The PDK used here is IHP SG13G2 with a modified .lib file: the timing, capacitance and power values were changed, while the .lef, .gds and wire RC files are unchanged. All results below are for the modified .lib, and differ from what the original PDK gives.

File: config.mk
export PLATFORM = ihp-sg13g2
export DESIGN_NAME = uart_rx_fifo
export DESIGN_NICKNAME = d
export VERILOG_FILES = /design/src/rtl/uart_pkg.sv /design/src/rtl/uart_fifo_mem.sv /design/src/rtl/uart_rx_fifo.sv
export SDC_FILE = /design/constraint.sdc
export NUM_CORES = 1
export LEC_CHECK = 0
export BUFFER_PORTS_ARGS = -buffer_cell sg13g2_buf_2
export CAP_MARGIN = 20
export CORE_MARGIN = 22
export CORE_UTILIZATION = 40
export DETAILED_ROUTE_END_ITERATION = 8
export LIB_FILES = /design/modified/sg13g2_stdcell_typ_1p20V_25C.lib
export PLACE_DENSITY_LB_ADDON = 0.1
export RECOVER_POWER = 25
export SYNTH_ARGS = -nofsm -noshare
export SYNTH_HDL_FRONTEND = slang
export SYNTH_SLANG_ARGS = --single-unit
File: constraint.sdc
create_clock -name clk -period 3.5 [get_ports clk]
set_input_delay 0.175 -clock clk [delete_from_list [all_inputs] [get_ports clk]]
set_output_delay 0.175 -clock clk [all_outputs]
set_load 0.005 [all_outputs]
File: src/rtl/uart_pkg.sv
// Shared UART parameters used by uart_rx, uart_tx and the receive FIFO.
package uart_pkg;
  localparam int UART_DATA_W     = 8;
  localparam int UART_FIFO_DEPTH = 16;
  localparam int UART_FIFO_AFULL = 12;

  function automatic int fifo_cnt_w(input int depth);
    return $clog2(depth) + 1;
  endfunction
endpackage

File: src/rtl/uart_fifo_mem.sv
// Receive FIFO storage: register array, synchronous write, asynchronous read.
module uart_fifo_mem
  import uart_pkg::*;
#(
  parameter int DATA_W = UART_DATA_W,
  parameter int DEPTH  = UART_FIFO_DEPTH
) (
  input  logic                     clk,
  input  logic                     we,
  input  logic [$clog2(DEPTH)-1:0] waddr,
  input  logic [DATA_W-1:0]        wdata,
  input  logic [$clog2(DEPTH)-1:0] raddr,
  output logic [DATA_W-1:0]        rdata
);

  logic [DATA_W-1:0] mem [DEPTH];

  // Contents are deliberately not reset; the FIFO masks them while empty.
  always_ff @(posedge clk) begin
    if (we) begin
      mem[waddr] <= wdata;
    end
  end

  assign rdata = mem[raddr];

endmodule

File: src/rtl/uart_rx_fifo.sv
// First-word-fall-through FIFO behind uart_rx with edge-detected writes and sticky overflow.
module uart_rx_fifo
  import uart_pkg::*;
#(
  parameter int DATA_W    = UART_DATA_W,
  parameter int DEPTH     = UART_FIFO_DEPTH,
  parameter int AFULL_LVL = UART_FIFO_AFULL
) (
  input  logic                   clk,
  input  logic                   reset,
  input  logic                   rx_done,
  input  logic [DATA_W-1:0]      data_in,
  input  logic                   rd_en,
  output logic [DATA_W-1:0]      rd_data,
  output logic                   empty,
  output logic                   full,
  output logic                   almost_full,
  output logic [$clog2(DEPTH):0] count,
  output logic                   overflow,
  input  logic                   ovf_clr
);

  localparam int AW = $clog2(DEPTH);
  localparam logic [AW:0]   CNT_ONE = {{AW{1'b0}}, 1'b1};
  localparam logic [AW-1:0] PTR_ONE = {{(AW-1){1'b0}}, 1'b1};
  localparam logic [AW:0]   CNT_FULL = (AW+1)'(DEPTH);
  localparam logic [AW:0]   CNT_AFULL = (AW+1)'(AFULL_LVL);

  logic [AW-1:0]     wr_ptr;
  logic [AW-1:0]     rd_ptr;
  logic [AW:0]       occ;
  logic              rx_done_q;
  logic              armed;
  logic              ovf;
  logic [DATA_W-1:0] mem_rdata;
  logic              wr_stb;
  logic              pop;
  logic              wr_acc;
  logic              drop;

  // armed stays low until rx_done is seen low, so a level held across reset release is not a new byte
  assign wr_stb = rx_done & ~rx_done_q & armed;
  assign pop    = rd_en & ~empty;
  assign wr_acc = wr_stb & (~full | pop);
  assign drop   = wr_stb & full & ~pop;

  assign empty       = (occ == '0);
  assign full        = (occ == CNT_FULL);
  assign almost_full = (occ >= CNT_AFULL);
  assign count       = occ;
  assign overflow    = ovf;
  assign rd_data     = empty ? '0 : mem_rdata;

  // Pointer, occupancy, edge-detect and overflow state.
  always_ff @(posedge clk or posedge reset) begin
    if (reset) begin
      wr_ptr    <= '0;
      rd_ptr    <= '0;
      occ       <= '0;
      rx_done_q <= 1'b0;
      armed     <= 1'b0;
      ovf       <= 1'b0;
    end else begin
      rx_done_q <= rx_done;
      armed     <= armed | ~rx_done;
      if (wr_acc) begin
        wr_ptr <= wr_ptr + PTR_ONE;
      end
      if (pop) begin
        rd_ptr <= rd_ptr + PTR_ONE;
      end
      case ({wr_acc, pop})
        2'b10:   occ <= occ + CNT_ONE;
        2'b01:   occ <= occ - CNT_ONE;
        default: occ <= occ;
      endcase
      ovf <= drop | (ovf & ~ovf_clr);
    end
  end

  uart_fifo_mem #(
    .DATA_W(DATA_W),
    .DEPTH (DEPTH)
  ) u_mem (
    .clk  (clk),
    .we   (wr_acc),
    .waddr(wr_ptr),
    .wdata(data_in),
    .raddr(rd_ptr),
    .rdata(mem_rdata)
  );

endmodule

File: ihp-sg13g2_excerpts/config.mk
# Excerpt of ihp-sg13g2/config.mk
# A value set with ?= is a default, which the design's own settings replace.
export DONT_USE_CELLS += \
sg13g2_lgcp_1 \
sg13g2_sighold \
sg13g2_slgcp_1 \
sg13g2_dfrbp_2
export CORE_MARGIN ?= 17.5
export PLACE_DENSITY ?= 0.65
export MIN_ROUTING_LAYER    ?= Metal2
export MAX_ROUTING_LAYER    ?= Metal5
File: ihp-sg13g2_excerpts/tech.lef
# Excerpt of ihp-sg13g2/lef/sg13g2_tech.lef
LAYER Metal1
  TYPE ROUTING ;
  DIRECTION HORIZONTAL ;
  PITCH 0.42 ;
  WIDTH 0.16 ;
END Metal1
LAYER Metal2
  TYPE ROUTING ;
  DIRECTION VERTICAL ;
  PITCH 0.48 ;
  WIDTH 0.20 ;
END Metal2
LAYER Metal3
  TYPE ROUTING ;
  DIRECTION HORIZONTAL ;
  PITCH 0.42 ;
  WIDTH 0.20 ;
END Metal3
LAYER Metal4
  TYPE ROUTING ;
  DIRECTION VERTICAL ;
  PITCH 0.48 ;
  WIDTH 0.20 ;
END Metal4
LAYER Metal5
  TYPE ROUTING ;
  DIRECTION HORIZONTAL ;
  PITCH 0.42 ;
  WIDTH 0.20 ;
END Metal5
# Excerpt of ihp-sg13g2/lef/sg13g2_stdcell.lef
SITE CoreSite
  CLASS CORE ;
  SIZE 0.48 BY 3.78 ;
END CoreSite
File: ihp-sg13g2_excerpts/setRC.tcl
# Excerpt of ihp-sg13g2/setRC.tcl
# Resistance in kohm and capacitance in pF, per um of wire. Final timing uses extracted values instead.
set_layer_rc -layer Metal2 -resistance 2.53519E-03 -capacitance 1.69121E-04
set_layer_rc -layer Metal3 -resistance 1.54329E-03 -capacitance 1.82832E-04
set_layer_rc -layer Metal4 -resistance 6.31424E-04 -capacitance 1.66454E-04
set_layer_rc -layer Metal5 -resistance 6.84051E-04 -capacitance 8.57431E-05
set_wire_rc -signal -resistance 2.07259E-03 -capacitance 1.73072E-04
set_wire_rc -clock -resistance 2.48603E-03 -capacitance 1.44812E-04
File: ihp-sg13g2_excerpts/modified/cells.lib
/* modified .lib (not the original values) */
/* Excerpt of the modified library that the flow read. Cells: for some kinds of gate, the type with
   the most instances after synthesis of the first run. It also covers part of the worst setup path
   after synthesis of the first run. Delay tables are given for some arcs of that path, cut to the
   rows and columns near its slews and loads. Of an arc's conditions, only those that set its delay
   on the path are kept. The other tables are samples, cut to their first index points. Everything
   else is left out. */
/* /design/modified/sg13g2_stdcell_typ_1p20V_25C.lib (modified) */
library (sg13g2_stdcell_typ_1p20V_25C) {
  delay_model : table_lookup;
  capacitive_load_unit (1,pf);
  leakage_power_unit : "1pW";
  time_unit : "1ns";
  voltage_unit : "1V";
  nom_voltage : 1.2;
  power_lut_template (POWER_7x7ds1) {
    variable_1 : input_transition_time;
    variable_2 : total_output_net_capacitance;
  }
  lu_table_template (TIMING_DELAY_7x7ds1) {
    variable_1 : input_net_transition;
    variable_2 : total_output_net_capacitance;
  }
  power_lut_template (passive_POWER_7x1ds1) {
    variable_1 : input_transition_time;
  }
  cell (sg13g2_a21oi_1) {
    area : 9.072;
    cell_leakage_power : 70.9757;
    pin (Y) {
      direction : "output";
      function : "!((A1*A2)+B1)";
      max_capacitance : 0.3;
    }
    pin (A1) {
      direction : "input";
      capacitance : 0.0029235;
    }
    pin (A2) {
      direction : "input";
      capacitance : 0.00295801;
    }
    pin (B1) {
      direction : "input";
      capacitance : 0.00279194;
    }
  }
  cell (sg13g2_a21oi_2) {
    area : 14.5152;
    pin (Y) {
      direction : "output";
      function : "!((A1*A2)+B1)";
      max_capacitance : 0.6;
      timing () {
        related_pin : "A1";
        timing_sense : negative_unate;
        timing_type : combinational;
        cell_fall (TIMING_DELAY_7x7ds1) {
          index_1 ("0.0186, 0.0966");
          index_2 ("0.001, 0.0468");
          values ( \
            "0.0418696, 0.15501", \
            "0.0739197, 0.203766" \
          );
        }
      }
    }
    pin (A1) {
      direction : "input";
      capacitance : 0.00563865;
    }
    pin (A2) {
      direction : "input";
      capacitance : 0.00589787;
    }
    pin (B1) {
      direction : "input";
      capacitance : 0.00547091;
    }
  }
  cell (sg13g2_and3_1) {
    area : 12.7008;
    cell_leakage_power : 90.9304;
    pin (X) {
      direction : "output";
      function : "(A*B*C)";
      max_capacitance : 0.3;
      timing () {
        related_pin : "A";
        timing_sense : positive_unate;
        timing_type : combinational;
        cell_rise (TIMING_DELAY_7x7ds1) {
          index_1 ("0.0186, 0.0966");
          index_2 ("0.001, 0.0234");
          values ( \
            "0.0737183, 0.135717", \
            "0.099794, 0.162211" \
          );
        }
      }
    }
    pin (A) {
      direction : "input";
      capacitance : 0.00256108;
    }
    pin (B) {
      direction : "input";
      capacitance : 0.00253955;
    }
    pin (C) {
      direction : "input";
      capacitance : 0.0025477;
    }
  }
  cell (sg13g2_buf_1) {
    area : 7.2576;
    cell_leakage_power : 123.555;
    pin (X) {
      direction : "output";
      function : "A";
      max_capacitance : 0.3;
      internal_power () {
        related_pin : "A";
        rise_power (POWER_7x7ds1) {
          index_1 ("0.0186, 0.0966, 0.174");
          index_2 ("0.001, 0.0234, 0.039");
          values ( \
            "0.00588585, 0.00630815, 0.00629731", \
            "0.00560634, 0.00595248, 0.00603159", \
            "0.00564547, 0.0058994, 0.00590828" \
          );
        }
      }
    }
    pin (A) {
      direction : "input";
      capacitance : 0.00190125;
    }
  }
  cell (sg13g2_buf_8) {
    area : 23.5872;
    pin (X) {
      direction : "output";
      function : "A";
      max_capacitance : 2.4;
      timing () {
        related_pin : "A";
        timing_sense : positive_unate;
        timing_type : combinational;
        cell_fall (TIMING_DELAY_7x7ds1) {
          index_1 ("0.0186, 0.0966, 0.174, 0.3294");
          index_2 ("0.001, 0.1872");
          values ( \
            "0.0813226, 0.165873", \
            "0.129255, 0.215367", \
            "0.161169, 0.250072", \
            "0.207269, 0.302478" \
          );
        }
      }
    }
    pin (A) {
      direction : "input";
      capacitance : 0.00719526;
    }
  }
  cell (sg13g2_dfrbpq_1) {
    area : 48.9888;
    cell_leakage_power : 556.462;
    pin (Q) {
      direction : "output";
      function : "IQ";
      max_capacitance : 0.3;
      timing () {
        related_pin : "CLK";
        timing_sense : non_unate;
        timing_type : rising_edge;
        cell_fall (TIMING_DELAY_7x7ds1) {
          index_1 ("0.0186, 0.0966");
          index_2 ("0.001, 0.0234, 0.039");
          values ( \
            "0.185142, 0.250942, 0.292477", \
            "0.230273, 0.296224, 0.337924" \
          );
        }
      }
    }
    pin (CLK) {
      direction : "input";
      capacitance : 0.00216035;
      internal_power () {
        rise_power (passive_POWER_7x1ds1) {
          index_1 ("0.0186, 0.0966");
          values ( \
            "0.0102735, 0.00991427" \
          );
        }
      }
    }
    pin (D) {
      direction : "input";
      capacitance : 0.0011073;
    }
    pin (RESET_B) {
      direction : "input";
      capacitance : 0.00396759;
    }
    ff (IQ,IQN) {
      clear : "RESET_B'";
      clocked_on : "CLK";
      next_state : "D";
    }
  }
  cell (sg13g2_inv_1) {
    area : 5.4432;
    cell_leakage_power : 55.4428;
    pin (Y) {
      direction : "output";
      function : "!(A)";
      max_capacitance : 0.3;
      timing () {
        related_pin : "A";
        timing_sense : negative_unate;
        timing_type : combinational;
        cell_rise (TIMING_DELAY_7x7ds1) {
          index_1 ("0.0186, 0.0966");
          index_2 ("0.001, 0.0234");
          values ( \
            "0.0176856, 0.0730113", \
            "0.0342567, 0.109546" \
          );
        }
      }
    }
    pin (A) {
      direction : "input";
      capacitance : 0.00252336;
    }
  }
  cell (sg13g2_mux2_1) {
    area : 18.144;
    cell_leakage_power : 147.803;
    pin (X) {
      direction : "output";
      function : "(!S*A0)+(S*A1)";
      max_capacitance : 0.3;
      timing () {
        related_pin : "S";
        timing_sense : negative_unate;
        timing_type : combinational;
        when : "(A0 * !A1)";
        cell_fall (TIMING_DELAY_7x7ds1) {
          index_1 ("0.0186, 0.0966");
          index_2 ("0.001, 0.0234");
          values ( \
            "0.139993, 0.206731", \
            "0.173712, 0.240377" \
          );
        }
      }
      internal_power () {
        related_pin : "S";
        rise_power (POWER_7x7ds1) {
          index_1 ("0.0186, 0.0966");
          index_2 ("0.001, 0.0234");
          values ( \
            "0.0087137, 0.00907908", \
            "0.00862601, 0.00897286" \
          );
        }
      }
    }
    pin (A0) {
      direction : "input";
      capacitance : 0.00264152;
    }
    pin (A1) {
      direction : "input";
      capacitance : 0.00274038;
    }
    pin (S) {
      direction : "input";
      capacitance : 0.00479779;
    }
  }
  cell (sg13g2_nand3_1) {
    area : 9.072;
    cell_leakage_power : 68.0041;
    pin (Y) {
      direction : "output";
      function : "!(A*B*C)";
      max_capacitance : 0.3;
    }
    pin (A) {
      direction : "input";
      capacitance : 0.00262059;
    }
    pin (B) {
      direction : "input";
      capacitance : 0.00273864;
    }
    pin (C) {
      direction : "input";
      capacitance : 0.00271104;
    }
  }
  cell (sg13g2_nand4_1) {
    area : 10.8864;
    pin (Y) {
      direction : "output";
      function : "!(A*B*C*D)";
      max_capacitance : 0.3;
      timing () {
        related_pin : "C";
        timing_sense : negative_unate;
        timing_type : combinational;
        cell_rise (TIMING_DELAY_7x7ds1) {
          index_1 ("0.0186, 0.0966");
          index_2 ("0.001, 0.0234, 0.039");
          values ( \
            "0.0250625, 0.0734051, 0.106088", \
            "0.0485175, 0.106194, 0.13954" \
          );
        }
      }
    }
    pin (A) {
      direction : "input";
      capacitance : 0.00261264;
    }
    pin (B) {
      direction : "input";
      capacitance : 0.00273941;
    }
    pin (C) {
      direction : "input";
      capacitance : 0.00275645;
    }
    pin (D) {
      direction : "input";
      capacitance : 0.0027294;
    }
  }
  cell (sg13g2_nor2_1) {
    area : 7.2576;
    cell_leakage_power : 54.7295;
    pin (Y) {
      direction : "output";
      function : "!(A+B)";
      max_capacitance : 0.3;
    }
    pin (A) {
      direction : "input";
      capacitance : 0.00291905;
    }
    pin (B) {
      direction : "input";
      capacitance : 0.0028023;
    }
  }
  cell (sg13g2_nor4_2) {
    area : 21.7728;
    pin (Y) {
      direction : "output";
      function : "!(A+B+C+D)";
      max_capacitance : 0.6;
      timing () {
        related_pin : "A";
        timing_sense : negative_unate;
        timing_type : combinational;
        cell_rise (TIMING_DELAY_7x7ds1) {
          index_1 ("0.0186, 0.0966");
          index_2 ("0.001, 0.0468, 0.078");
          values ( \
            "0.0856271, 0.297308, 0.43928", \
            "0.105228, 0.317332, 0.459815" \
          );
        }
      }
    }
    pin (A) {
      direction : "input";
      capacitance : 0.00552852;
    }
    pin (B) {
      direction : "input";
      capacitance : 0.00548847;
    }
    pin (C) {
      direction : "input";
      capacitance : 0.00544518;
    }
    pin (D) {
      direction : "input";
      capacitance : 0.00531261;
    }
  }
  cell (sg13g2_o21ai_1) {
    area : 9.072;
    cell_leakage_power : 87.3816;
    pin (Y) {
      direction : "output";
      function : "!((A1+A2)*B1)";
      max_capacitance : 0.3;
      timing () {
        related_pin : "A1";
        timing_sense : negative_unate;
        timing_type : combinational;
        cell_rise (TIMING_DELAY_7x7ds1) {
          index_1 ("0.0186, 0.0966");
          index_2 ("0.001, 0.0234, 0.039");
          values ( \
            "0.051468, 0.172193, 0.254858", \
            "0.0734182, 0.197145, 0.280027" \
          );
        }
      }
    }
    pin (A1) {
      direction : "input";
      capacitance : 0.00377614;
    }
    pin (A2) {
      direction : "input";
      capacitance : 0.00374147;
    }
    pin (B1) {
      direction : "input";
      capacitance : 0.00359479;
    }
  }
  cell (sg13g2_or4_1) {
    area : 14.5152;
    cell_leakage_power : 84.3941;
    pin (X) {
      direction : "output";
      function : "(A+B+C+D)";
      max_capacitance : 0.3;
      timing () {
        related_pin : "A";
        timing_sense : positive_unate;
        timing_type : combinational;
        cell_rise (TIMING_DELAY_7x7ds1) {
          index_1 ("0.0186, 0.0966, 0.174");
          index_2 ("0.001, 0.0234, 0.039");
          values ( \
            "0.0587685, 0.119356, 0.157797", \
            "0.0962481, 0.156703, 0.195157", \
            "0.122147, 0.183676, 0.22199" \
          );
        }
      }
    }
    pin (A) {
      direction : "input";
      capacitance : 0.00258785;
    }
    pin (B) {
      direction : "input";
      capacitance : 0.00249715;
    }
    pin (C) {
      direction : "input";
      capacitance : 0.00246439;
    }
    pin (D) {
      direction : "input";
      capacitance : 0.00238229;
    }
  }
  cell (sg13g2_tiehi) {
    area : 7.2576;
    cell_leakage_power : 33.6783;
    pin (L_HI) {
      direction : "output";
      function : "1";
    }
  }
  cell (sg13g2_xnor2_1) {
    area : 14.5152;
    cell_leakage_power : 130.494;
    pin (Y) {
      direction : "output";
      function : "!(A^B)";
      max_capacitance : 0.3;
      timing () {
        related_pin : "A";
        timing_sense : non_unate;
        timing_type : combinational;
        cell_rise (TIMING_DELAY_7x7ds1) {
          index_1 ("0.0186, 0.0966, 0.174");
          index_2 ("0.001, 0.0234, 0.039");
          values ( \
            "0.0467806, 0.160317, 0.237658", \
            "0.0704665, 0.187981, 0.265636", \
            "0.0851806, 0.211876, 0.290201" \
          );
        }
      }
    }
    pin (A) {
      direction : "input";
      capacitance : 0.00466609;
    }
    pin (B) {
      direction : "input";
      capacitance : 0.0042233;
    }
  }
}
Results with the modified .lib:
* Use of the excerpt's cells after synthesis of the first run
** Cells by type
- dfrbpq_1 :: number 144, total area 7054.4 sq um
- mux2_1 :: number 136, total area 2467.6 sq um
- buf_1 :: number 22, total area 159.7 sq um
- o21ai_1 :: number 17, total area 154.2 sq um
- buf_8 :: number 15, total area 353.8 sq um
- nand3_1 :: number 11, total area 99.8 sq um
- xnor2_1 :: number 9, total area 130.6 sq um
- a21oi_1 :: number 9, total area 81.6 sq um
- nand4_1 :: number 8, total area 87.1 sq um
- nor2_1 :: number 7, total area 50.8 sq um
- inv_1 :: number 5, total area 27.2 sq um
- and3_1 :: number 3, total area 38.1 sq um
- nor4_2 :: number 1, total area 21.8 sq um
- a21oi_2 :: number 1, total area 14.5 sq um
- or4_1 :: number 1, total area 14.5 sq um
- tiehi :: number 1, total area 7.3 sq um
- types not in the excerpt (15) :: number 91, total area 1832.5 sq um
- total :: number 481, total area 12595.5 sq um

* Worst setup path after synthesis of the first run, arc by arc
Ideal clock, no wire load.
** Start of the path
- Path type :: reg-to-reg
- Launch clock arrival :: 0.0000 ns
** Arc by arc
- dfrbpq_1 :: arc CLK to Q, edge in and out rise to fall, slew at the input 0.0000 ns, output load 0.0121 pF, arc delay 0.2069 ns
- buf_8 :: arc A to X, edge in and out fall to fall, slew at the input 0.0555 ns, output load 0.0235 pF, arc delay 0.1143 ns
- nor4_2 :: arc A to Y, edge in and out fall to rise, slew at the input 0.0330 ns, output load 0.0073 pF, arc delay 0.1184 ns
- buf_8 :: arc A to X, edge in and out rise to rise, slew at the input 0.0988 ns, output load 0.0306 pF, arc delay 0.1370 ns
- a21oi_2 :: arc A1 to Y, edge in and out rise to fall, slew at the input 0.0415 ns, output load 0.0228 pF, arc delay 0.1074 ns
- buf_8 :: arc A to X, edge in and out fall to fall, slew at the input 0.1030 ns, output load 0.0261 pF, arc delay 0.1435 ns
- nand4_1 :: arc C to Y, edge in and out fall to rise, slew at the input 0.0364 ns, output load 0.0073 pF, arc delay 0.0446 ns
- buf_8 :: arc A to X, edge in and out rise to rise, slew at the input 0.0427 ns, output load 0.0387 pF, arc delay 0.1063 ns
- mux2_1 :: arc S to X, edge in and out rise to fall, slew at the input 0.0433 ns, output load 0.0011 pF, arc delay 0.1510 ns
** End of the path
- Data arrival time :: 1.1295 ns
- Data required time :: 3.3532 ns
- Setup slack :: 2.2237 ns

Results with the modified .lib:
==> report_table.html, run 1 <==
<table>
<tr><th>Metric</th><th>Value</th></tr>
<tr><th colspan="2">Outcome</th></tr>
<tr><td>Status</td><td>finished with violations</td></tr>
<tr><td>Failing checks</td><td>max-fanout violations</td></tr>
<tr><th colspan="2">Critical path</th></tr>
<tr><td>Data arrival time at the worst-slack endpoint</td><td>2.29 ns</td></tr>
<tr><td>Max FO, Critical Path</td><td>8</td></tr>
<tr><td>Buffering stage count on the worst path with inverters included</td><td>3</td></tr>
<tr><td>Slowest stage cell on the critical path</td><td>sg13g2_buf_1</td></tr>
<tr><td>Category of the most critical setup path</td><td>register to output pin</td></tr>
<tr><td>Element type at the critical path end</td><td>output pin</td></tr>
<tr><td>Setup crit start kind</td><td>register</td></tr>
<tr><td>Reg-to-reg critical path startpoint</td><td>count[0]</td></tr>
<tr><td>R2R Setup Slk</td><td>1.48 ns</td></tr>
<tr><td>Crit-path cells</td><td>buf_1 -&gt; buf_1 -&gt; mux4_1 -&gt; nor2b_1 -&gt; a21oi_1 -&gt; a221oi_1 -&gt; buf_2</td></tr>
<tr><td>Required time of the critical path</td><td>3.32 ns</td></tr>
<tr><td>Worst reg2reg endpoint</td><td>u_mem.mem[14][0]</td></tr>
<tr><td>Crit path max-delay family</td><td>buffers and inverters</td></tr>
<tr><td>R2R depth</td><td>6</td></tr>
<tr><td>Top cell by count, worst path</td><td>sg13g2_buf_1</td></tr>
<tr><td>Crit path largest cell delay</td><td>0.43 ns</td></tr>
<tr><th colspan="2">Timing</th></tr>
<tr><td>Max Slew Vio Count</td><td>0</td></tr>
<tr><td>Unrepaired setup endpoints after global routing</td><td>no</td></tr>
<tr><td>Number of max-fanout violations in the final report</td><td>1</td></tr>
<tr><td>Worst Tran Pin Value</td><td>0.9966 ns</td></tr>
<tr><td>Final critical-path share of the clock period</td><td>70.33%</td></tr>
<tr><td>Final Skew</td><td>0.005601 ns</td></tr>
<tr><td>Final min period</td><td>2.461 ns</td></tr>
<tr><td>Total negative slack</td><td>0 ns</td></tr>
<tr><td>Fmax</td><td>0.4063 GHz</td></tr>
<tr><td>Hold violation count in the final report</td><td>0</td></tr>
<tr><td>Setup violation total in the final timing report</td><td>0</td></tr>
<tr><td>Worst max-slew margin expressed relative to the limit</td><td>60.25%</td></tr>
<tr><th colspan="2">Finish</th></tr>
<tr><td>Post-route design area</td><td>15,200 sq um</td></tr>
<tr><td>Antenna diodes</td><td>0</td></tr>
<tr><td>Cell Count, Final, Fillers Out</td><td>704</td></tr>
<tr><td>Area growth from synthesis to final layout</td><td>20.64%</td></tr>
<tr><td>Number of nets in the layout</td><td>703</td></tr>
<tr><td>Fraction of final layout cells sized beyond drive strength 1</td><td>12.36%</td></tr>
<tr><th colspan="2">Pwr</th></tr>
<tr><td>Areal power density over the cells</td><td>441.7 nW/um^2</td></tr>
<tr><td>P_leak</td><td>703.4 nW</td></tr>
<tr><td>Power, Total</td><td>6.712 mW</td></tr>
<tr><td>Peak supply drop</td><td>3.338 mV</td></tr>
<tr><th colspan="2">Clock network</th></tr>
<tr><td>Clk Latency, worst-skew pair</td><td>0.47 ns</td></tr>
<tr><td>Clock tree from TritonCTS</td><td>built</td></tr>
<tr><td>H-tree Lvls</td><td>5</td></tr>
<tr><td>Cell at the root of the clock tree</td><td>sg13g2_buf_8</td></tr>
<tr><td>Clock transition at path regs</td><td>0.03 ns</td></tr>
<tr><td>Clock tree sinks</td><td>144</td></tr>
<tr><td>Deepest clock path buffer count</td><td>3</td></tr>
<tr><td>TritonCTS buffer count</td><td>49</td></tr>
<tr><td>Post-CTS sizing</td><td>0</td></tr>
<tr><th colspan="2">Route</th></tr>
<tr><td>DRC marker count from the first detailed-route iteration</td><td>147</td></tr>
<tr><td>Vias after detailed routing</td><td>4,143</td></tr>
<tr><td>Detail-routed net length per standard cell</td><td>31.35 um</td></tr>
<tr><td>Routed Metal4 length</td><td>182 um</td></tr>
<tr><td>Wire length on Metal3</td><td>10,370 um</td></tr>
<tr><td>Post-route Metal2 wirelength</td><td>11,520 um</td></tr>
<tr><td>Post-detailed-route count of antenna-violating nets</td><td>0</td></tr>
<tr><td>Number of vias per cell after detailed routing</td><td>5.885</td></tr>
<tr><td>DRC violation count after routing</td><td>0</td></tr>
<tr><td>Detailed-routing iteration count for the pre-antenna-repair pass</td><td>4</td></tr>
<tr><td>Routed wire length</td><td>22,070 um</td></tr>
<tr><td>Max layer used</td><td>Metal4</td></tr>
<tr><th colspan="2">Yosys</th></tr>
<tr><td>Largest cells by area after synthesis</td><td>sg13g2_dfrbpq_1 56%, sg13g2_mux2_1 20%, sg13g2_mux4_1 9.7%</td></tr>
<tr><td>Count of distinct cell types in the synthesized netlist</td><td>31</td></tr>
<tr><td>Gate Count Post-Synth</td><td>481</td></tr>
<tr><td>Dominant cell type by area after synthesis</td><td>sg13g2_dfrbpq_1</td></tr>
<tr><td>Dominant synthesized flop cell</td><td>sg13g2_dfrbpq_1</td></tr>
<tr><td>Share of the yosys chip area belonging to registers</td><td>56.01%</td></tr>
<tr><td>Netlist Area Pre-Place</td><td>12,600 sq um</td></tr>
<tr><td>Post-synthesis sequential element count</td><td>144</td></tr>
<tr><td>Top cell types by occurrence after synthesis</td><td>144 x sg13g2_dfrbpq_1, 136 x sg13g2_mux2_1, 32 x sg13g2_mux4_1</td></tr>
<tr><td>Yosys top cell area share</td><td>56.01%</td></tr>
<tr><td>Syn avg cell area</td><td>26.19 sq um</td></tr>
<tr><td>YS warnings</td><td>1</td></tr>
<tr><td>Dominant cell by count in the synthesized netlist</td><td>sg13g2_dfrbpq_1</td></tr>
<tr><th colspan="2">Run</th></tr>
<tr><td>Number of maximum-capacitance violations</td><td>0</td></tr>
<tr><th colspan="2">Placement</th></tr>
<tr><td>Dpl hpwl</td><td>15,560 um</td></tr>
<tr><td># port buffers</td><td>29</td></tr>
<tr><td>Total placed instance area</td><td>13,400 sq um</td></tr>
<tr><td>Gpl congestion</td><td>0.4812</td></tr>
<tr><td>Placed Instances</td><td>628</td></tr>
<tr><th colspan="2">Global routing</th></tr>
<tr><td>Wire length of the first global-routing pass</td><td>33,360 um</td></tr>
<tr><td>Pin count of the biggest net entering global routing</td><td>17</td></tr>
<tr><td>Overall fraction of global-route tracks in use</td><td>6.192%</td></tr>
<tr><td>Via count of the first global-routing pass</td><td>4,598</td></tr>
<tr><td>Number of antenna violations at the first check in global routing</td><td>0</td></tr>
<tr><td>Sum of overflow across all layers after global routing</td><td>0</td></tr>
<tr><th colspan="2">Die</th></tr>
<tr><td>Area enclosed by the die boundary</td><td>49,040 sq um</td></tr>
<tr><td>Floorplan row count</td><td>46</td></tr>
<tr><td>Taps Inserted</td><td>0</td></tr>
<tr><td>Die height</td><td>221.5 um</td></tr>
<tr><td>Die W</td><td>221.5 um</td></tr>
<tr><td>Number of I/O pins</td><td>30</td></tr>
<tr><td>Core outline area</td><td>30,800 sq um</td></tr>
<tr><td>Effective utilization at floorplan</td><td>40.90%</td></tr>
<tr><th colspan="2">Worst hold path</th></tr>
<tr><td>HP Class</td><td>primary input to async pin</td></tr>
</table>
==> worst max-delay path by stage <==
stage | to | depth (start not counted) | start | slack, ns
finish | rd_data[6] | 7 | rd_ptr[1] | 1.04
global route | rd_data[6] | 7 | rd_ptr[1] | 0.84
global placement | rd_data[6] | 7 | rd_ptr[1] | 1.52
CTS | rd_data[6] | 7 | rd_ptr[1] | 0.98
detailed placement | rd_data[6] | 7 | rd_ptr[1] | 1.50
floorplan | u_mem.mem[11][0] | 8 | count[0] | 2.22
==> through the flow <==
stage,utilization (%),setup slack (ns),hold slack (ns)
2_1_floorplan,-,2.224,0.2137
3_3_place_gp,43.50,1.516,0.2960
3_5_place_dp,43.50,1.502,0.3007
4_1_cts,49.44,0.9845,0.02396
5_1_grt,49.34,0.8425,0.02455
6_report,49.34,1.039,0.04866
==> layout make-up <==
| class | instances | area [sq um] |
|---|---|---|
| Fill cell | 1646 | 15600 |
| Sequential cell | 144 | 7054 |
| Multi-Input combinational cell | 275 | 4766 |
| Clock buffer | 65 | 1649 |
| Tie cell | 128 | 929.0 |
| Timing Repair Buffer | 87 | 769.3 |
| Inverter | 5 | 27.22 |
==> registers in the layout (all words and copies together) (netlist names) <==
register / count
u_mem.mem: 128
count: 5
rd_ptr: 4
wr_ptr: 4
armed: 1
overflow: 1
rx_done_q: 1
==> report_power, final <==
group / internal [mW] / switching [mW]
clock network: 1.48 / 0.511
registers: 2.90 / 0.248
logic: 0.962 / 0.604
==> routing by layer <==
metal / track usage [%] / up-vias
Metal3: 10.50 / 34
Metal1: - / 2195
Metal4: 0 / 0
Metal5: 0 / -
Metal2: 14.71 / 1914
==> cell usage in the layout, fill, tap and decap left out, types with 5 or more instances in the layout <==
cell type,count
sg13g2_nand2b_1,10
sg13g2_nand3_1,11
sg13g2_o21ai_1,17
sg13g2_nand4_1,8
sg13g2_buf_16,16
sg13g2_nand2_1,8
sg13g2_xnor2_1,9
sg13g2_a21oi_1,10
sg13g2_dlygate4sd3_1,11
sg13g2_nor2_1,7
sg13g2_nor2b_1,6
sg13g2_buf_8,33
sg13g2_inv_1,5
sg13g2_mux4_1,32
sg13g2_dfrbpq_1,144
sg13g2_buf_2,37
sg13g2_buf_1,55
sg13g2_mux2_1,136
sg13g2_tiehi,128
==> cells by family after synthesis <==
group | synth area share (%)
simple gates | 4.638
other cells | 0.05762
compound gates | 2.521
xor+xnor | 1.383
buf+inv | 5.964
mux | 29.43
flops | 56.01
==> what timing repair did <==
action	4_1_cts	5_1_grt
endpoints found under the setup margin	0	0
setup buffers	0	0
hold buffers	11	0
hold endpoints to repair	24	0
No activity file was read; power rests on OpenSTA's default activity.
==> inputs of run 2 (changes only) <==
==> constraint.sdc (replaced) <==
create_clock -name clk -period 2.5 [get_ports clk]
set_input_delay 0.125 -clock clk [delete_from_list [all_inputs] [get_ports clk]]
set_output_delay 0.125 -clock clk [all_outputs]
set_load 0.005 [all_outputs]
Results with the modified .lib:
==> run 2 against run 1 <==
Against the previous run:
- the flow still finishes with violations (max-fanout violations)
- clock power up 40%
- die area unchanged
- largest cell class unchanged
- non-clock buffer count up 8
- critical path depth down 1
- final area up 0.48%
- largest power group unchanged
- critical endpoint is now rd_data[1]
- first-iteration DRC count down 13%
==> report_table.html, run 2 (synthesized netlist as in run 1, its figures left out) <==
<table>
<tr><th>Metric</th><th>Value</th></tr>
<tr><th colspan="2">Finish</th></tr>
<tr><td>Area growth from synthesis to final layout</td><td>21.22%</td></tr>
<tr><td>Most common cell after layout, fill and taps aside</td><td>sg13g2_dfrbpq_1</td></tr>
<tr><td>Antenna diodes</td><td>0</td></tr>
<tr><td>Most frequent cells in the layout</td><td>144 x sg13g2_dfrbpq_1, 136 x sg13g2_mux2_1, 128 x sg13g2_tiehi</td></tr>
<tr><td>Cell Count, Final, Fillers Out</td><td>712</td></tr>
<tr><td>Fraction of final layout cells sized beyond drive strength 1</td><td>12.64%</td></tr>
<tr><td>Max reg flops</td><td>128</td></tr>
<tr><td>Most flop-heavy register</td><td>u_mem.mem</td></tr>
<tr><td>Number of nets in the layout</td><td>711</td></tr>
<tr><th colspan="2">Critical path</th></tr>
<tr><td>Required time of the critical path</td><td>2.38 ns</td></tr>
<tr><td>Element type at the critical path end</td><td>output pin</td></tr>
<tr><td>Category of the most critical setup path</td><td>register to output pin</td></tr>
<tr><td>Top cell by count, worst path</td><td>sg13g2_buf_2</td></tr>
<tr><td>Max FO, Critical Path</td><td>8</td></tr>
<tr><td>Crit path max-delay family</td><td>buffers and inverters</td></tr>
<tr><td>Reg-to-reg critical path startpoint</td><td>count[0]</td></tr>
<tr><td>Buffering stage count on the worst path with inverters included</td><td>3</td></tr>
<tr><td>Crit path largest cell delay</td><td>0.42 ns</td></tr>
<tr><td>Beginning of the critical path</td><td>rd_ptr[0]</td></tr>
<tr><td>Setup crit start kind</td><td>register</td></tr>
<tr><td>Crit-path cells</td><td>buf_1 -&gt; buf_2 -&gt; mux2_1 -&gt; o21ai_1 -&gt; a21oi_1 -&gt; buf_2</td></tr>
<tr><td>Slowest stage cell on the critical path</td><td>sg13g2_dfrbpq_1</td></tr>
<tr><td>Data arrival time at the worst-slack endpoint</td><td>2.14 ns</td></tr>
<tr><th colspan="2">Clock network</th></tr>
<tr><td>Deepest clock path buffer count</td><td>3</td></tr>
<tr><td>Post-CTS sizing</td><td>0</td></tr>
<tr><td>H-tree Lvls</td><td>5</td></tr>
<tr><td>Clk Latency, worst-skew pair</td><td>0.47 ns</td></tr>
<tr><td>Clock tree from TritonCTS</td><td>built</td></tr>
<tr><td>Clock transition at path regs</td><td>0.03 ns</td></tr>
<tr><td>Cell at the root of the clock tree</td><td>sg13g2_buf_8</td></tr>
<tr><td>TritonCTS buffer count</td><td>49</td></tr>
<tr><td>Clock tree sinks</td><td>144</td></tr>
<tr><th colspan="2">Global routing</th></tr>
<tr><td>Overall fraction of global-route tracks in use</td><td>6.269%</td></tr>
<tr><td>Global routing Metal3 resource utilization</td><td>10.74%</td></tr>
<tr><td>Number of antenna violations at the first check in global routing</td><td>0</td></tr>
<tr><td>Metal4 layer usage reported by global route</td><td>0%</td></tr>
<tr><td>Layer with the highest usage after global routing</td><td>Metal2</td></tr>
<tr><td>Via count of the first global-routing pass</td><td>4,615</td></tr>
<tr><td>GR Layer Usage Metal2</td><td>14.76%</td></tr>
<tr><td>Pin count of the biggest net entering global routing</td><td>17</td></tr>
<tr><td>Sum of overflow across all layers after global routing</td><td>0</td></tr>
<tr><td>Wire length of the first global-routing pass</td><td>33,620 um</td></tr>
<tr><th colspan="2">Route</th></tr>
<tr><td>Number of vias per cell after detailed routing</td><td>5.813</td></tr>
<tr><td>DRC violation count after routing</td><td>0</td></tr>
<tr><td>Vias after detailed routing</td><td>4,139</td></tr>
<tr><td>Detailed-routing iteration count for the pre-antenna-repair pass</td><td>4</td></tr>
<tr><td>DRC marker count from the first detailed-route iteration</td><td>128</td></tr>
<tr><td>Detail-routed net length per standard cell</td><td>31.37 um</td></tr>
<tr><td>Post-detailed-route count of antenna-violating nets</td><td>0</td></tr>
<tr><td>Routed wire length</td><td>22,340 um</td></tr>
<tr><th colspan="2">Timing</th></tr>
<tr><td>Unrepaired setup endpoints after global routing</td><td>no</td></tr>
<tr><td>Fmax</td><td>0.4410 GHz</td></tr>
<tr><td>Number of max-fanout violations in the final report</td><td>1</td></tr>
<tr><td>Max Slew Vio Count</td><td>0</td></tr>
<tr><td>Worst max-slew margin expressed relative to the limit</td><td>73.47%</td></tr>
<tr><td>Worst Tran Pin Value</td><td>0.6652 ns</td></tr>
<tr><td>Setup violation total in the final timing report</td><td>0</td></tr>
<tr><td>Final Skew</td><td>0.007978 ns</td></tr>
<tr><td>Final min period</td><td>2.268 ns</td></tr>
<tr><td>Hold violation count in the final report</td><td>0</td></tr>
<tr><td>Total negative slack</td><td>0 ns</td></tr>
<tr><td>Final critical-path share of the clock period</td><td>90.71%</td></tr>
<tr><th colspan="2">Die</th></tr>
<tr><td>Number of I/O pins</td><td>30</td></tr>
<tr><td>Taps Inserted</td><td>0</td></tr>
<tr><td>Core outline area</td><td>30,800 sq um</td></tr>
<tr><td>Die W</td><td>221.5 um</td></tr>
<tr><td>Area enclosed by the die boundary</td><td>49,040 sq um</td></tr>
<tr><td>Floorplan row count</td><td>46</td></tr>
<tr><td>Effective utilization at floorplan</td><td>40.90%</td></tr>
<tr><td>Die height</td><td>221.5 um</td></tr>
<tr><th colspan="2">Placement</th></tr>
<tr><td>Gpl congestion</td><td>0.4775</td></tr>
<tr><td>Placed Instances</td><td>635</td></tr>
<tr><td># port buffers</td><td>29</td></tr>
<tr><td>Dpl hpwl</td><td>15,840 um</td></tr>
<tr><th colspan="2">Pwr</th></tr>
<tr><td>Areal power density over the cells</td><td>619.0 nW/um^2</td></tr>
<tr><td>Peak supply drop</td><td>7.076 mV</td></tr>
<tr><td>P_leak</td><td>699.7 nW</td></tr>
<tr><th colspan="2">Worst hold path</th></tr>
<tr><td>HP Class</td><td>primary input to register</td></tr>
<tr><td>Worst Hold Launch</td><td>data_in[0]</td></tr>
<tr><th colspan="2">Run</th></tr>
<tr><td>Number of maximum-capacitance violations</td><td>0</td></tr>
<tr><th colspan="2">Outcome</th></tr>
<tr><td>Status</td><td>finished with violations</td></tr>
<tr><td>Failing checks</td><td>max-fanout violations</td></tr>
</table>
run 2: worst paths after layout:
check | cells past startpoint | slack [ns] | to
max | 6 | 0.23 | rd_data[1]
min | 3 | 0.13 | u_mem.mem[1][0]
max reg2reg | 6 | 0.57 | u_mem.mem[14][0]
min reg2reg | 1 | 0.31 | armed
max in group asynchronous | 5 | 1.42 | wr_ptr[0]
min in group asynchronous | 3 | 0.53 | rd_ptr[3]
run 2: per-stage QoR:
stage / hold WS, ns / power (mW) / utilization, % / setup WS [ns] / instance area [sq um]
2_1_floorplan: 0.1637 / 6.116 / - / 1.224 / 13520
3_3_place_gp: 0.2846 / 6.686 / 43.69 / 0.7391 / 13460
3_5_place_dp: 0.2818 / 6.706 / 43.69 / 0.7417 / 13460
4_1_cts: 0.1095 / 9.544 / 49.68 / 0.2364 / 15300
5_1_grt: 0.1172 / 9.883 / 49.58 / 0.07007 / 15270
6_report: 0.1272 / 9.451 / 49.58 / 0.2323 / 15270
run 2: tightest hold or removal path, delay by kind of cell:
| kind | cells | cell delay [ns] |
|---|---|---|
| mux | 1 | 0.15 |
| buf+inv | 2 | 0.29 |
run 2: report_power, final:
| group | switching (mW) | internal [mW] | total, mW |
|---|---|---|---|
| clock network | 0.722 | 2.08 | 2.80 |
| logic | 0.849 | 1.36 | 2.21 |
| registers | 0.381 | 4.06 | 4.44 |
run 2: routing by layer:
layer | vias to the layer above | wire (um)
Metal5 | - | 0
Metal4 | 0 | 106
Metal3 | 28 | 10460
Metal2 | 1903 | 11770
Metal1 | 2208 | -
run 2: final cells by class:
type                    count  area [sq um]
clock buffers              65          1649
fillers                  1669         15530
inverters                   5         27.22
multi-input cells         275          4766
flip-flops and latches    144          7054
tie cells                 128         929.0
repair buffers             95         841.9
run 2: what timing repair did:
action,4_1_cts,5_1_grt
endpoints found under the hold margin,29,0
hold buffers,12,0
setup buffers,0,0
==> inputs of run 3 (changes only) <==
--- a/config.mk
+++ b/config.mk
@@ -8,10 +8,10 @@
 export BUFFER_PORTS_ARGS = -buffer_cell sg13g2_buf_2
 export CAP_MARGIN = 20
 export CORE_MARGIN = 22
-export CORE_UTILIZATION = 40
+export CORE_UTILIZATION = 56
 export DETAILED_ROUTE_END_ITERATION = 8
 export LIB_FILES = /design/modified/sg13g2_stdcell_typ_1p20V_25C.lib
-export PLACE_DENSITY_LB_ADDON = 0.1
+export PLACE_DENSITY_LB_ADDON = 0.12
 export RECOVER_POWER = 25
 export SYNTH_ARGS = -nofsm -noshare
 export SYNTH_HDL_FRONTEND = slang
Results with the modified .lib:
==> run 3 against run 2 <==
Against the previous run:
- the run still ends with max-fanout violations unresolved
- fmax rose by 1.2%
- wire length shrank 9.4%
- non-clock buffer count is 8 lower
- core utilization rose by 19 points
- critical path depth is the same
- combinational power decreased by 2%
- largest cell class unchanged
- sequential power hardly changed
- global-route usage is 1.4 points higher
==> report_table.html, run 3 (synthesized netlist as in run 1, its figures left out) <==
<table>
<tr><th>Metric</th><th>Value</th></tr>
<tr><th colspan="2">Finish</th></tr>
<tr><td>Antenna diodes</td><td>0</td></tr>
<tr><td>Fraction of final layout cells sized beyond drive strength 1</td><td>12.64%</td></tr>
<tr><td>Max reg flops</td><td>128</td></tr>
<tr><td>Footprint of the flip-flops and latches</td><td>7054 sq um</td></tr>
<tr><td>Cell Count, Final, Fillers Out</td><td>704</td></tr>
<tr><td>Area of the multi-input gates</td><td>4766 sq um</td></tr>
<tr><td>Most common cell after layout, fill and taps aside</td><td>sg13g2_dfrbpq_1</td></tr>
<tr><td>Number of nets in the layout</td><td>703</td></tr>
<tr><td>Most frequent cells in the layout</td><td>144 x sg13g2_dfrbpq_1, 136 x sg13g2_mux2_1, 128 x sg13g2_tiehi</td></tr>
<tr><td>Filler Cell Count</td><td>941</td></tr>
<tr><td>Most flop-heavy register</td><td>u_mem.mem</td></tr>
<tr><td>Area growth from synthesis to final layout</td><td>20.74%</td></tr>
<tr><th colspan="2">Clock network</th></tr>
<tr><td>Post-CTS Setup Bufs</td><td>0</td></tr>
<tr><td>TritonCTS buffer count</td><td>49</td></tr>
<tr><td>Clock transition at path regs</td><td>0.03 ns</td></tr>
<tr><td>Clock tree from TritonCTS</td><td>built</td></tr>
<tr><td>Deepest clock path buffer count</td><td>3</td></tr>
<tr><td>Post-CTS sizing</td><td>0</td></tr>
<tr><td>Cell at the root of the clock tree</td><td>sg13g2_buf_8</td></tr>
<tr><td>H-tree Lvls</td><td>5</td></tr>
<tr><td>Clk Latency, worst-skew pair</td><td>0.46 ns</td></tr>
<tr><td>Hold bufs inserted after CTS</td><td>12</td></tr>
<tr><td>Clock tree sinks</td><td>144</td></tr>
<tr><th colspan="2">Critical path</th></tr>
<tr><td>Crit path largest cell delay</td><td>0.41 ns</td></tr>
<tr><td>Category of the most critical setup path</td><td>register to output pin</td></tr>
<tr><td>Top cell by count, worst path</td><td>sg13g2_buf_1</td></tr>
<tr><td>Slowest stage cell on the critical path</td><td>sg13g2_dfrbpq_1</td></tr>
<tr><td>Setup crit start kind</td><td>register</td></tr>
<tr><td>Required time of the critical path</td><td>2.38 ns</td></tr>
<tr><td>Element type at the critical path end</td><td>output pin</td></tr>
<tr><td>Data arrival time at the worst-slack endpoint</td><td>2.12 ns</td></tr>
<tr><td>Crit-path cells</td><td>buf_1 -&gt; buf_1 -&gt; mux4_1 -&gt; o21ai_1 -&gt; a21oi_1 -&gt; buf_2</td></tr>
<tr><td>Max FO, Critical Path</td><td>8</td></tr>
<tr><th colspan="2">Global routing</th></tr>
<tr><td>Sum of overflow across all layers after global routing</td><td>0</td></tr>
<tr><td>Via count of the first global-routing pass</td><td>4,672</td></tr>
<tr><td>Pin count of the biggest net entering global routing</td><td>17</td></tr>
<tr><td>Overall fraction of global-route tracks in use</td><td>7.629%</td></tr>
<tr><td>Wire length of the first global-routing pass</td><td>32,160 um</td></tr>
<tr><td>Number of antenna violations at the first check in global routing</td><td>0</td></tr>
<tr><th colspan="2">Pwr</th></tr>
<tr><td>Combinational power share</td><td>23.1%</td></tr>
<tr><td>P_sw</td><td>1.915 mW</td></tr>
<tr><td>Areal power density over the cells</td><td>618.4 nW/um^2</td></tr>
<tr><td>Int Power</td><td>7.490 mW</td></tr>
<tr><td>Clock power share</td><td>29.8%</td></tr>
<tr><td>Peak supply drop</td><td>12.21 mV</td></tr>
<tr><td>Sequential share of power</td><td>47.1%</td></tr>
<tr><td>P_leak</td><td>392.1 nW</td></tr>
<tr><td>Switching share of power</td><td>20.36%</td></tr>
<tr><th colspan="2">Die</th></tr>
<tr><td>Die height</td><td>194.0 um</td></tr>
<tr><td>Core outline area</td><td>22,080 sq um</td></tr>
<tr><td>Die W</td><td>194.0 um</td></tr>
<tr><td>Area enclosed by the die boundary</td><td>37,630 sq um</td></tr>
<tr><td>Effective utilization at floorplan</td><td>57.05%</td></tr>
<tr><td>Taps Inserted</td><td>0</td></tr>
<tr><td>Number of I/O pins</td><td>30</td></tr>
<tr><td>Floorplan row count</td><td>39</td></tr>
<tr><th colspan="2">Timing</th></tr>
<tr><td>Unrepaired setup endpoints after global routing</td><td>no</td></tr>
<tr><td>Worst Tran Pin Value</td><td>0.6191 ns</td></tr>
<tr><td>Total negative slack</td><td>0 ns</td></tr>
<tr><td>Max Slew Vio Count</td><td>0</td></tr>
<tr><td>Final Skew</td><td>0.006356 ns</td></tr>
<tr><td>Final min period</td><td>2.241 ns</td></tr>
<tr><td>Setup violation total in the final timing report</td><td>0</td></tr>
<tr><td>Fmax</td><td>0.4462 GHz</td></tr>
<tr><td>Hold violation count in the final report</td><td>0</td></tr>
<tr><td>Worst max-slew margin expressed relative to the limit</td><td>75.31%</td></tr>
<tr><td>Final critical-path share of the clock period</td><td>89.65%</td></tr>
<tr><td>Number of max-fanout violations in the final report</td><td>1</td></tr>
<tr><th colspan="2">Outcome</th></tr>
<tr><td>Failing checks</td><td>max-fanout violations</td></tr>
<tr><td>Status</td><td>finished with violations</td></tr>
<tr><th colspan="2">Placement</th></tr>
<tr><td>Placed Instances</td><td>627</td></tr>
<tr><td># port buffers</td><td>29</td></tr>
<tr><td>Dpl hpwl</td><td>14,400 um</td></tr>
<tr><td>Gpl congestion</td><td>0.4580</td></tr>
<tr><th colspan="2">Run</th></tr>
<tr><td>Number of maximum-capacitance violations</td><td>0</td></tr>
<tr><th colspan="2">Route</th></tr>
<tr><td>Routed wire length</td><td>20,250 um</td></tr>
<tr><td>DRC marker count from the first detailed-route iteration</td><td>194</td></tr>
<tr><td>Detailed-routing iteration count for the pre-antenna-repair pass</td><td>4</td></tr>
<tr><td>Vias after detailed routing</td><td>4,161</td></tr>
<tr><td>Number of vias per cell after detailed routing</td><td>5.911</td></tr>
<tr><td>DRC violation count after routing</td><td>0</td></tr>
<tr><td>Post-detailed-route count of antenna-violating nets</td><td>0</td></tr>
<tr><td>Detail-routed net length per standard cell</td><td>28.76 um</td></tr>
<tr><th colspan="2">Worst hold path</th></tr>
<tr><td>HP Class</td><td>primary input to register</td></tr>
</table>
[run 3: layout make-up]
type	instances	area share, %
multi-input combinational	275	31.34
inverter	5	0.1790
sequential	144	46.39
tie	128	6.108
timing repair buffer	87	5.142
clock buffer	65	10.84
[run 3: path summary, 6_finish.rpt]
check                            from          endpoint  slack (ns)  cells after the start
setup / recovery            rd_ptr[1]        rd_data[1]        0.26                      6
hold / removal             data_in[0]  u_mem.mem[11][0]        0.13                      3
setup reg to reg             count[0]  u_mem.mem[11][7]        0.60                      6
hold reg to reg                 armed             armed        0.33                      1
max in group asynchronous       reset         rx_done_q        1.45                      5
min in group asynchronous       reset          overflow        0.40                      3
[run 3: power groups by stage]
stage                     Clock [mW]  Sequential, mW  Combinational [mW]
final                           2.80            4.43                2.17
after global routing            2.94            4.51                2.37
after CTS                       2.82            4.45                2.20
after detailed placement           0            4.47                2.17
after global placement             0            4.46                2.13
after floorplan                    0            4.28                1.84
[run 3: metrics by stage]
stage | utilization [%] | setup WS, ns | hold WS (ns) | power, mW | instance area, sq um
2_1_floorplan | - | 1.224 | 0.1637 | 6.116 | 13520
3_3_place_gp | 60.67 | 0.6855 | 0.2711 | 6.598 | 13390
3_5_place_dp | 60.67 | 0.6645 | 0.2734 | 6.639 | 13390
4_1_cts | 69.03 | 0.1954 | 0.1048 | 9.468 | 15240
5_1_grt | 68.89 | 0.07927 | 0.1194 | 9.813 | 15210
6_report | 68.89 | 0.2587 | 0.1311 | 9.405 | 15210
[run 3: worst max-delay path, delay by kind of cell (launching register included)]
family                 cells  cell delay [ns]
flip-flops                 1             0.41
multiplexers               1             0.22
buffers and inverters      3             0.83
AO/OA/AOI/OAI              2             0.20
[run 3: per-layer routing]
metal | vias to the layer above | track usage, % | routed length [um]
Metal4 | 0 | 0.1211 | 275
Metal2 | 1915 | 18.49 | 10630
Metal5 | - | 0 | 0
Metal1 | 2198 | - | -
Metal3 | 48 | 12.57 | 9342
